**config.mk**
```make
export PLATFORM = asap7
export DESIGN_NAME = y_mux_rr
export DESIGN_NICKNAME = d
export VERILOG_FILES = /design/src/rtl/y_mux_rr_pkg.sv /design/src/rtl/y_mux_rr_arb.sv /design/src/rtl/y_mux_rr.sv
export SDC_FILE = /design/constraint.sdc
export NUM_CORES = 1
export LEC_CHECK = 0
export BUFFER_PORTS_ARGS = -buffer_cell BUFx2_ASAP7_75t_R
export CORE_UTILIZATION = 25
export CORNER = TC
export DETAILED_ROUTE_END_ITERATION = 6
export PLACE_DENSITY = 0.46
export SYNTH_ARGS = -nofsm -noshare
export SYNTH_HDL_FRONTEND = slang
export SYNTH_HIERARCHICAL = 1
export SYNTH_MINIMUM_KEEP_SIZE = 0
export SYNTH_SLANG_ARGS = --single-unit
```
**constraint.sdc**
```tcl
# times in ps, capacitances in fF
create_clock -name clk -period 250 [get_ports clk]
set_input_delay 37.5 -clock clk [delete_from_list [all_inputs] [get_ports clk]]
set_output_delay 37.5 -clock clk [all_outputs]
set_load 1 [all_outputs]
```
**src/rtl/y_mux_rr_pkg.sv**
```systemverilog
// Shared constants for the registered N:1 mux: mode encodings and grant-counter width.
// Optional grant counters are enabled by defining Y_MUX_CNT_EN.
package y_mux_rr_pkg;

    localparam int MODE_FIXED = 0;
    localparam int MODE_RR    = 1;
    localparam int CNT_W      = 16;

    // Channel-index width; never narrower than one bit.
    function automatic int sel_width(input int n);
        return (n > 2) ? $clog2(n) : 1;
    endfunction

endpackage

```
**src/rtl/y_mux_rr_arb.sv**
```systemverilog
// Combinational round-robin picker: the first requester at or after ptr (mod N) wins.
// Also used by y_mux_rr when MODE selects round-robin arbitration.
module y_rr_arb
    import y_mux_rr_pkg::*;
#(
    parameter int N    = 4,
    parameter int SELW = 2
) (
    input  logic [N-1:0]    req,
    input  logic [SELW-1:0] ptr,
    output logic [N-1:0]    grant,
    output logic [SELW-1:0] idx,
    output logic            any
);

    logic [SELW-1:0] cand;

    always_comb begin
        grant = '0;
        idx   = '0;
        any   = 1'b0;
        cand  = '0;
        for (int k = 0; k < N; k++) begin
            cand = SELW'((int'(ptr) + k) % N);
            if (!any && req[cand]) begin
                grant[cand] = 1'b1;
                idx         = cand;
                any         = 1'b1;
            end
        end
    end

endmodule

```
**src/rtl/y_mux_rr.sv**
```systemverilog
// N-channel W-bit registered mux with valid/ready on every channel and on the output.
// Define Y_MUX_CNT_EN to add per-channel saturating grant counters (cnt_sel/cnt_out ports).
module y_mux_rr
    import y_mux_rr_pkg::*;
#(
    parameter  int W    = 32,
    parameter  int N    = 4,
    parameter  int MODE = MODE_FIXED,
    localparam int SELW = sel_width(N)
) (
    input  logic              clk,
    input  logic              rst_n,
    input  logic [N*W-1:0]    in_data,
    input  logic [N-1:0]      in_valid,
    output logic [N-1:0]      in_ready,
    input  logic [SELW-1:0]   sel,
    output logic [W-1:0]      out_data,
    output logic [SELW-1:0]   out_chan,
    output logic              out_valid,
`ifdef Y_MUX_CNT_EN
    input  logic [SELW-1:0]   cnt_sel,
    output logic [CNT_W-1:0]  cnt_out,
`endif
    input  logic              out_ready
);

    logic [N-1:0]    grant;
    logic [SELW-1:0] win_idx;
    logic            win_any;
    logic [W-1:0]    win_data;
    logic            load;
    logic            xfer;

    logic            out_valid_q, out_valid_d;
    logic [W-1:0]    out_data_q,  out_data_d;
    logic [SELW-1:0] out_chan_q,  out_chan_d;

    assign load     = ~out_valid_q | out_ready;
    assign xfer     = load & win_any;
    assign in_ready = {N{load}} & grant;

    generate
        if (MODE == MODE_RR) begin : g_rr
            logic [SELW-1:0] ptr_q, ptr_d;
            logic            sel_unused;

            assign sel_unused = ^sel;

            y_rr_arb #(.N(N), .SELW(SELW)) u_arb (
                .req   (in_valid),
                .ptr   (ptr_q),
                .grant (grant),
                .idx   (win_idx),
                .any   (win_any)
            );

            // Pointer moves only on a transfer, so stalls never skip a channel.
            always_comb begin
                ptr_d = ptr_q;
                if (xfer)
                    ptr_d = (win_idx == SELW'(N - 1)) ? '0 : win_idx + 1'b1;
            end

            always_ff @(posedge clk or negedge rst_n) begin
                if (!rst_n) ptr_q <= '0;
                else        ptr_q <= ptr_d;
            end
        end else begin : g_fixed
            always_comb begin
                grant = '0;
                if (int'(sel) < N)
                    grant[sel] = in_valid[sel];
            end
            assign win_idx = sel;
            assign win_any = |grant;
        end
    endgenerate

    always_comb begin
        win_data = '0;
        for (int i = 0; i < N; i++)
            if (grant[i]) win_data = in_data[i*W +: W];
    end

    always_comb begin
        out_valid_d = out_valid_q;
        out_data_d  = out_data_q;
        out_chan_d  = out_chan_q;
        if (load) begin
            out_valid_d = xfer;
            if (xfer) begin
                out_data_d = win_data;
                out_chan_d = win_idx;
            end
        end
    end

    always_ff @(posedge clk or negedge rst_n) begin
        if (!rst_n) begin
            out_valid_q <= 1'b0;
            out_data_q  <= '0;
            out_chan_q  <= '0;
        end else begin
            out_valid_q <= out_valid_d;
            out_data_q  <= out_data_d;
            out_chan_q  <= out_chan_d;
        end
    end

    assign out_valid = out_valid_q;
    assign out_data  = out_data_q;
    assign out_chan  = out_chan_q;

`ifdef Y_MUX_CNT_EN
    logic [N-1:0][CNT_W-1:0] cnt_q, cnt_d;

    always_comb begin
        cnt_d = cnt_q;
        for (int i = 0; i < N; i++)
            if (xfer && grant[i] && (cnt_q[i] != '1))
                cnt_d[i] = cnt_q[i] + 1'b1;
    end

    always_ff @(posedge clk or negedge rst_n) begin
        if (!rst_n) cnt_q <= '0;
        else        cnt_q <= cnt_d;
    end

    assign cnt_out = (int'(cnt_sel) < N) ? cnt_q[cnt_sel] : '0;
`endif

endmodule

```
==> results of run 1 <==
==> worst reg2reg max path, stage by stage, from the launching register on <==
cell and delay [ps]:
DFFASRHQNx1 68, OA21x2 35, BUFx3 25, BUFx3 39
AOI221x1 30, AO21x1 20
==> kinds of logic (layout without fill, tap and decap cells) <==
logic type             count (synthesis)  after routing
flip-flops                            35             35
other                                  1             35
AND/OR/NAND/NOR                      170            170
AO/OA/AOI/OAI                         73             73
buffers and inverters                 92            249
==> worst paths after layout <==
| kind | startpoint | end | slack (ps) | cells past startpoint |
|---|---|---|---|---|
| hold / removal | out_ready | out_valid$_DFFE_PN0P_ | 8 | 3 |
| setup reg to reg | out_valid$_DFFE_PN0P_ | out_data[23]$_DFFE_PN0P_ | 17 | 5 |
| max in group asynchronous | rst_n | out_data[20]$_DFFE_PN0P_ | 208 | 1 |
| setup / recovery | out_valid$_DFFE_PN0P_ | in_ready[3] | 9 | 3 |
| min in group asynchronous | rst_n | out_data[30]$_DFFE_PN0P_ | 9 | 1 |
| hold reg to reg | out_chan[1]$_DFFE_PN0P_ | out_chan[1]$_DFFE_PN0P_ | 71 | 2 |
==> layout by cell type, fill, tap and decap left out <==
cell type,count
OAI22x1,1
OA21x2,3
NOR2x1,3
AND3x1,34
AOI221x1,33
BUFx8,2
INVx1,35
BUFx4,5
TIEHIx1,35
NAND2x1,1
AO21x1,33
BUFx6f,5
INVx2,2
AND4x1,96
BUFx2,176
AO21x2,2
DFFASRHQNx1,35
AO22x2,1
AND2x2,4
BUFx3,24
OR4x1,32
==> state kept, by name, indices dropped and copies added (netlist names) <==
| signal | flops |
|---|---|
| out_data | 32 |
| out_chan | 2 |
| out_valid | 1 |
==> cell type report <==
cell class	count	area (um2)	share of cell area, %
inverter	37	1.65	2.61
timing repair buffer	204	15.6	24.7
sequential	35	13.3	21.0
tap	100	2.92	4.63
clock buffer	8	0.933	1.48
multi-input combinational	243	27.2	43.1
tie	35	1.53	2.43
==> report_power, final <==
group          leakage, nW  switching (mW)  total [mW]  internal, mW
Clock                 1.14          0.0576       0.124        0.0667
Combinational         39.1           0.130       0.253         0.124
Sequential            5.60          0.0221       0.192         0.169
Total                 45.9           0.209       0.569         0.360
==> per-layer routing <==
| metal | track usage, % | up-vias |
|---|---|---|
| M3 | 17.2 | 363 |
| M6 | 0 | 0 |
| M1 | - | 1795 |
| M2 | 17.4 | 2628 |
| M4 | 2.96 | 109 |
| M5 | 2.96 | 0 |
| M7 | 0 | - |
==> cells in the mapped netlist <==
cell,n
OR4x1,32
OA21x2,3
AND3x1,34
AND2x2,4
AO21x1,35
NOR2x1,3
TIEHIx1,1
INVx1,35
AO22x2,1
AND4x1,96
OAI22x1,1
AOI221x1,33
DFFASRHQNx1,35
NAND2x1,1
BUFx6f,4
INVx2,2
BUFx3,2
BUFx2,49
==> repair_timing <==
item,CTS,global route
setup endpoints to repair,4,1
setup buffers,2,0
hold buffers,1,0
pin swaps,1,0
hold endpoints to repair,1,0
resized for setup,0,1
==> reports/metrics.yaml, run 1 <==
outcome: "completed"
post-place-ws_ps: 24.8
min_period_over_period_pct: 96.2
seq_area_frac_synth_pct: 28.6
ir_drop_v: 0.00254
slew_viol_final: 0
die_y_um: 15.6
h-tree-depth: 2
worst_pin_slew_ps: 164
critPathCaptureType: "output port"
synth_top_area_share_pct: 28.6
clock_skew_ps: 2.71
relSlewSlack_pct: 48.9
synth_comb_area_leader: "simple AND/OR/NAND/NOR gates"
vias: 4895
antenna-diode-count: 0
vias_per_cell: 7.39
core.rowCount: 50
crit_buf_inv: 1
final_util_pct: 34.5
synth_fa_ha_area_share_pct: 0
hold_path_class: "in2reg"
rsz0062_at_grt: "no"
period_minus_slack_ps: 241
m2Wirelength_um: 617
layout.nets: 698
port_buffers: 175
final_area_um2: 63.0
clk_pin_slew_ps: 22
syn_to_final_growth_pct: 35.8
finalNonFillerCells: 662
grt_pass1_wl_mm: 2.62
avgSynthCellArea_um2: 0.125
arrival_ps: 203
power_uw: 569
hpwl_mm: 1.29
dp.cells: 651
syn_area_um2: 46.4
crit_fanout: 5
yosys-top-cells-area: "DFFASRHQNx1 (29%), AND4x1 (21%), AOI221x1 (15%)"
grt.total_usage_pct: 8.33
yosysUniqueCellTypes: 18
dpl-instance-area_um2: 61.8
worst_slack_ps: 9.40
die_w_um: 15.6
setup_viol: 0
whs_ps: 8.41
clock_sinks: 35
yosysWarnings: 32
die_area_um2: 244
leakagePower_nw: 45.9
fp.coreArea_um2: 183
cp.required_ps: 213
drive_above_1_share_pct: 39.9
grt-ovfl-total: 0
max_freq_mhz: 4160
tns_ps: 0
synth_seq_cells: 35
pwr_density_cell_nw_per_um2: 9030
top_layer: "M5"
root_buffer: "BUFx4"
cts_tree: "built"
path_cells: "OA21x2, AND2x2, BUFx2"
path_class: "reg2out"
drtIter0Drc: 102
synth_xor_area_share_pct: 0
synth_top_area_cell: "DFFASRHQNx1"
ant_nets: 0
critical-path-top-delay-family: "flip-flops"
clockBufferDepth: 2
maxCapViolCount: 0
fillers: 999
startpoint_type: "register"
initial_core_util_pct: 25.4
grt_max_degree: 36
wirelength_mm: 1.73
grt_pass1_vias: 5007
routabilityCongestion: 0.545
ios: 176
wl_m3_um: 830
cts_buffers: 5
drc_errors: 0
wire_per_inst_um: 2.61
synth_compound_area_share_pct: 22.4
crit_path_top_delay_cell: "DFFASRHQNx1"
syn-instance-count: 371
firstDrtPassIters: 5
synthSimpleGateAreaFrac_pct: 36.1
clk_latency_ps: 55
finalHoldViolCount: 0
critical_path.max_stage_delay_ps: 68
m4WireLength_um: 179
Power figures use the tool's default switching activity.
==> run 2, diff against run 1 <==
--- a/config.mk
+++ b/config.mk
@@ -6,6 +6,7 @@
 export NUM_CORES = 1
 export LEC_CHECK = 0
 export BUFFER_PORTS_ARGS = -buffer_cell BUFx2_ASAP7_75t_R
+export CORE_MARGIN = 1.2
 export CORE_UTILIZATION = 25
 export CORNER = TC
 export DETAILED_ROUTE_END_ITERATION = 6
==> reports/metrics.yaml, run 2 (synthesized netlist as in run 1, its figures left out) <==
clockBufferDepth: 2
worst_pin_slew_ps: 166
crit_buf_inv: 1
cts_tree: "built"
final_util_pct: 35.2
path_class: "reg2out"
routabilityCongestion: 0.557
cts_buffers: 5
use_m3_pct: 15.7
hpwl_mm: 1.33
wire_per_inst_um: 2.60
die_w_um: 16.0
critical-path-top-delay-family: "flip-flops"
layout.nets: 699
grt_pass1_wl_mm: 2.61
finalNonFillerCells: 661
antenna-diode-count: 0
period_minus_slack_ps: 242
startpoint_type: "register"
mostFrequentLayoutCell: "BUFx2"
grt_pass1_vias: 4753
ios: 176
clock_sinks: 35
core.rowCount: 49
crit_fanout: 6
ant_nets: 0
cts_resized: 0
path_cells: "OA21x2, AND2x2, BUFx2"
rsz0062_at_grt: "no"
grt.total_usage_pct: 7.84
globalRoute.busiestLayer: "M2"
most-common-layout-cells: "BUFx2 (177), AND4x1 (96), INVx1 (35), DFFASRHQNx1 (35), TIEHIx1 (35)"
crit_path_top_delay_cell: "DFFASRHQNx1"
leakagePower_nw: 46.1
max_freq_mhz: 4130
vias_per_cell: 7.37
critical_path.max_stage_delay_ps: 67
die_y_um: 16.0
clock_skew_ps: 3.07
syn_to_final_growth_pct: 36.1
power_uw: 567
tns_ps: 0
vias: 4871
outcome: "completed"
min_period_over_period_pct: 96.8
finalHoldViolCount: 0
wirelength_mm: 1.72
relSlewSlack_pct: 48.2
critPathCaptureType: "output port"
root_buffer: "BUFx4"
dp.cells: 650
largest_reg_flops: 32
grt_max_degree: 49
drc_errors: 0
firstDrtPassIters: 3
maxCapViolCount: 0
slew_viol_final: 0
setup_viol: 0
pwr_density_cell_nw_per_um2: 8970
arrival_ps: 204
initial_core_util_pct: 25.9
drtIter0Drc: 90
clk_pin_slew_ps: 21
hold_path_class: "in2async"
ir_drop_v: 0.00177
grtUsagem4_pct: 3.00
m2_usage_pct: 16.8
drive_above_1_share_pct: 40.0
die_area_um2: 257
port_buffers: 175
clk_latency_ps: 54
grt-ovfl-total: 0
h-tree-depth: 2
cp.required_ps: 213
fp.coreArea_um2: 179
[run 2: changes by cell type in the layout (fill, tap and decap cells not counted)]
cell    delta
BUFx6f     +2
BUFx2      +1
BUFx3      -2
[run 2: metrics by stage]
stage / cell area (um2) / hold slack (ps) / worst slack [ps]
2_1_floorplan: 47.9 / 16.3 / 22.4
3_3_place_gp: 62.0 / 54.1 / 28.2
3_5_place_dp: 62.0 / 54.2 / 25.0
4_1_cts: 63.2 / 8.32 / 6.10
5_1_grt: 63.2 / 9.01 / 0.728
6_report: 63.2 / 8.72 / 8.10
[run 2: final cells by class]
type | count | area [um2]
fill | 959 | 116
multi-input combinational | 243 | 27.2
timing repair buffer | 205 | 15.8
sequential | 35 | 13.3
tap | 98 | 2.86
inverter | 37 | 1.65
tie | 35 | 1.53
clock buffer | 8 | 0.933
[run 2: path summary, 6_finish.rpt]
check                                              from                  endpoint  slack (ps)  cells after the start
worst min register to register  out_chan[1]$_DFFE_PN0P_   out_chan[1]$_DFFE_PN0P_          74                      2
min in group clk                              out_ready     out_valid$_DFFE_PN0P_           9                      3
worst max register to register    out_valid$_DFFE_PN0P_  out_data[17]$_DFFE_PN0P_          22                      5
worst max-delay path              out_valid$_DFFE_PN0P_               in_ready[3]           8                      3
max in group asynchronous                         rst_n  out_data[25]$_DFFE_PN0P_         205                      1
worst min-delay path                              rst_n   out_data[9]$_DFFE_PN0P_           9                      1
[run 2: per-layer routing]
layer / wire length, um / up-vias / part of all wire, %
M1: - / 1797 / -
M6: 0 / 0 / 0
M4: 185 / 105 / 11
M3: 812 / 420 / 47
M7: 0 / - / 0
M2: 631 / 2549 / 37
M5: 91 / 0 / 5.3
[run 2: repair_timing]
action / in CTS / in global routing
hold buffers: 1 / 0
setup buffers: 2 / 0
endpoints found under the setup margin: 4 / 0
endpoints found under the hold margin: 1 / 0
[run 2: where the power goes]
group | total, mW | switching [mW] | internal [mW] | leakage, nW
sequential | 0.193 | 0.0231 | 0.170 | 5.60
clock | 0.121 | 0.0539 | 0.0666 | 1.14
combinational | 0.253 | 0.129 | 0.124 | 39.4
total | 0.567 | 0.206 | 0.361 | 46.1
==> run 3, diff against run 2 <==
--- a/config.mk
+++ b/config.mk
@@ -6,11 +6,13 @@
 export NUM_CORES = 1
 export LEC_CHECK = 0
 export BUFFER_PORTS_ARGS = -buffer_cell BUFx2_ASAP7_75t_R
+export CELL_PAD_IN_SITES_DETAIL_PLACEMENT = 1
+export CELL_PAD_IN_SITES_GLOBAL_PLACEMENT = 1
 export CORE_MARGIN = 1.2
-export CORE_UTILIZATION = 25
+export CORE_UTILIZATION = 36
 export CORNER = TC
 export DETAILED_ROUTE_END_ITERATION = 6
-export PLACE_DENSITY = 0.46
+export PLACE_DENSITY = 0.8
 export SYNTH_ARGS = -nofsm -noshare
 export SYNTH_HDL_FRONTEND = slang
 export SYNTH_HIERARCHICAL = 1
==> reports/metrics.yaml, run 3 (synthesized netlist as in run 1, its figures left out) <==
core.rowCount: 41
ios: 176
p_int_uw: 359
whs_ps: 7.25
cts_tree: "built"
p_seq_share_pct: 34.1
leakagePower_nw: 46.1
critical-path-top-delay-family: "flip-flops"
relSlewSlack_pct: 49.6
grt_pass1_vias: 4774
largest_reg_flops: 32
path_class: "reg2out"
grt.total_usage_pct: 10.3
wire_per_inst_um: 2.61
slew_viol_final: 0
ant_nets: 0
startpoint_type: "register"
critical_path.max_stage_delay_ps: 74
mostFrequentLayoutCell: "BUFx2"
syn_to_final_growth_pct: 34.6
clockBufferDepth: 2
wirelength_mm: 1.67
clk_pin_slew_ps: 21
p_switching_uw: 205
die_y_um: 13.8
antenna-diode-count: 0
worst_pin_slew_ps: 161
m2Wirelength_um: 583
crit_buf_inv: 1
hold_path_class: "in2async"
max_freq_mhz: 4060
outcome: "completed"
grt_max_degree: 52
fp.coreArea_um2: 125
die_w_um: 13.8
grt-ovfl-total: 0
h-tree-depth: 2
initial_core_util_pct: 37.2
cts_buffers: 5
setup_viol: 0
r2r-start: "out_valid$_DFFE_PN0P_"
power_uw: 565
crit_path_top_delay_cell: "DFFASRHQNx1"
dp.cells: 630
path_cells: "OA21x2, AND2x2, BUFx3"
die_area_um2: 189
layout.nets: 695
wl_m3_um: 761
finalNonFillerCells: 640
port_buffers: 175
critPathCaptureType: "output port"
routabilityCongestion: 0.552
critPathLaunch: "out_valid$_DFFE_PN0P_"
arrival_ps: 209
maxCapViolCount: 0
ir_drop_v: 0.00376
clock_sinks: 35
drtIter0Drc: 131
firstDrtPassIters: 4
clkPwrFrac_pct: 21.3
drive_above_1_share_pct: 39.2
period_minus_slack_ps: 246
finalHoldViolCount: 0
vias_per_cell: 7.73
clock_skew_ps: 3.28
pwr_density_cell_nw_per_um2: 9040
vias: 4944
clk_latency_ps: 55
m4WireLength_um: 226
fillers: 949
post-place-ws_ps: 26.5
root_buffer: "BUFx4"
hpwl_mm: 1.24
p_sw_share_pct: 36.4
p_comb_share_pct: 44.6
min_period_over_period_pct: 98.5
drc_errors: 0
grt_pass1_wl_mm: 2.57
most-common-layout-cells: "BUFx2 (173), AND4x1 (96), INVx1 (35), DFFASRHQNx1 (35), TIEHIx1 (35)"
rsz0062_at_grt: "yes"
crit_fanout: 4
worst_slack_ps: 3.82
cp.required_ps: 213
==> run 3: worst paths after layout <==
kind	to	slack, ps	cells after the start
worst max-delay path	in_ready[3]	4	3
min in group clk	out_valid$_DFFE_PN0P_	9	3
worst min-delay path	out_data[25]$_DFFE_PN0P_	7	1
worst max register to register	out_data[19]$_DFFE_PN0P_	11	5
max in group asynchronous	out_data[9]$_DFFE_PN0P_	209	1
worst min register to register	out_valid$_DFFE_PN0P_	65	1
==> run 3: area by class of cell <==
| class | count | area [um2] | share of cell area [%] |
|---|---|---|---|
| multi-input combinational | 243 | 27.1 | 43.4 |
| clock buffer | 7 | 0.889 | 1.42 |
| sequential | 35 | 13.3 | 21.2 |
| tap | 82 | 2.39 | 3.83 |
| tie | 35 | 1.53 | 2.45 |
| inverter | 37 | 1.65 | 2.64 |
| timing repair buffer | 201 | 15.6 | 25.0 |
==> run 3: routing by layer <==
metal	up-vias	part of all wire [%]	global-route usage, %
M6	0	0	0
M1	1788	-	-
M2	2627	35	23.3
M5	0	5.8	3.59
M3	430	46	19.5
M7	-	0	0
M4	99	14	4.35
==> run 3: worst register-to-register path: cells and delay by family, from the launching register on <==
kind            cells  stage delay, ps
flops               1              74
buf+inv             2              52
compound gates      3              96
==> run 3: per-stage QoR <==
stage	utilization, %	TNS, ps	cell area, um2
final	50.0	0	62.5
after global routing	50.0	-3.99	62.5
after CTS	49.9	-0.155	62.3
after detailed placement	49.0	0	61.3
after global placement	49.0	0	61.3
after floorplan	-	0	47.9
==> run 3: power groups by stage <==
| stage | clock, mW | combinational (mW) | sequential, mW |
|---|---|---|---|
| 4_1_cts | 0.122 | 0.252 | 0.193 |
| 2_1_floorplan | 0 | 0.155 | 0.192 |
| 6_report | 0.120 | 0.252 | 0.193 |
| 3_3_place_gp | 0 | 0.248 | 0.196 |
| 5_1_grt | 0.126 | 0.266 | 0.195 |
| 3_5_place_dp | 0 | 0.251 | 0.197 |
==> run 3: timing repair <==
item | 4_1_cts | 5_1_grt
pin swaps | 1 | 3
gates resized for setup | 0 | 4
setup buffers | 1 | 1
cloned | 0 | 0
endpoints found under the hold margin | 1 | 0
setup endpoints to repair | 2 | 4
hold buffers | 1 | 0
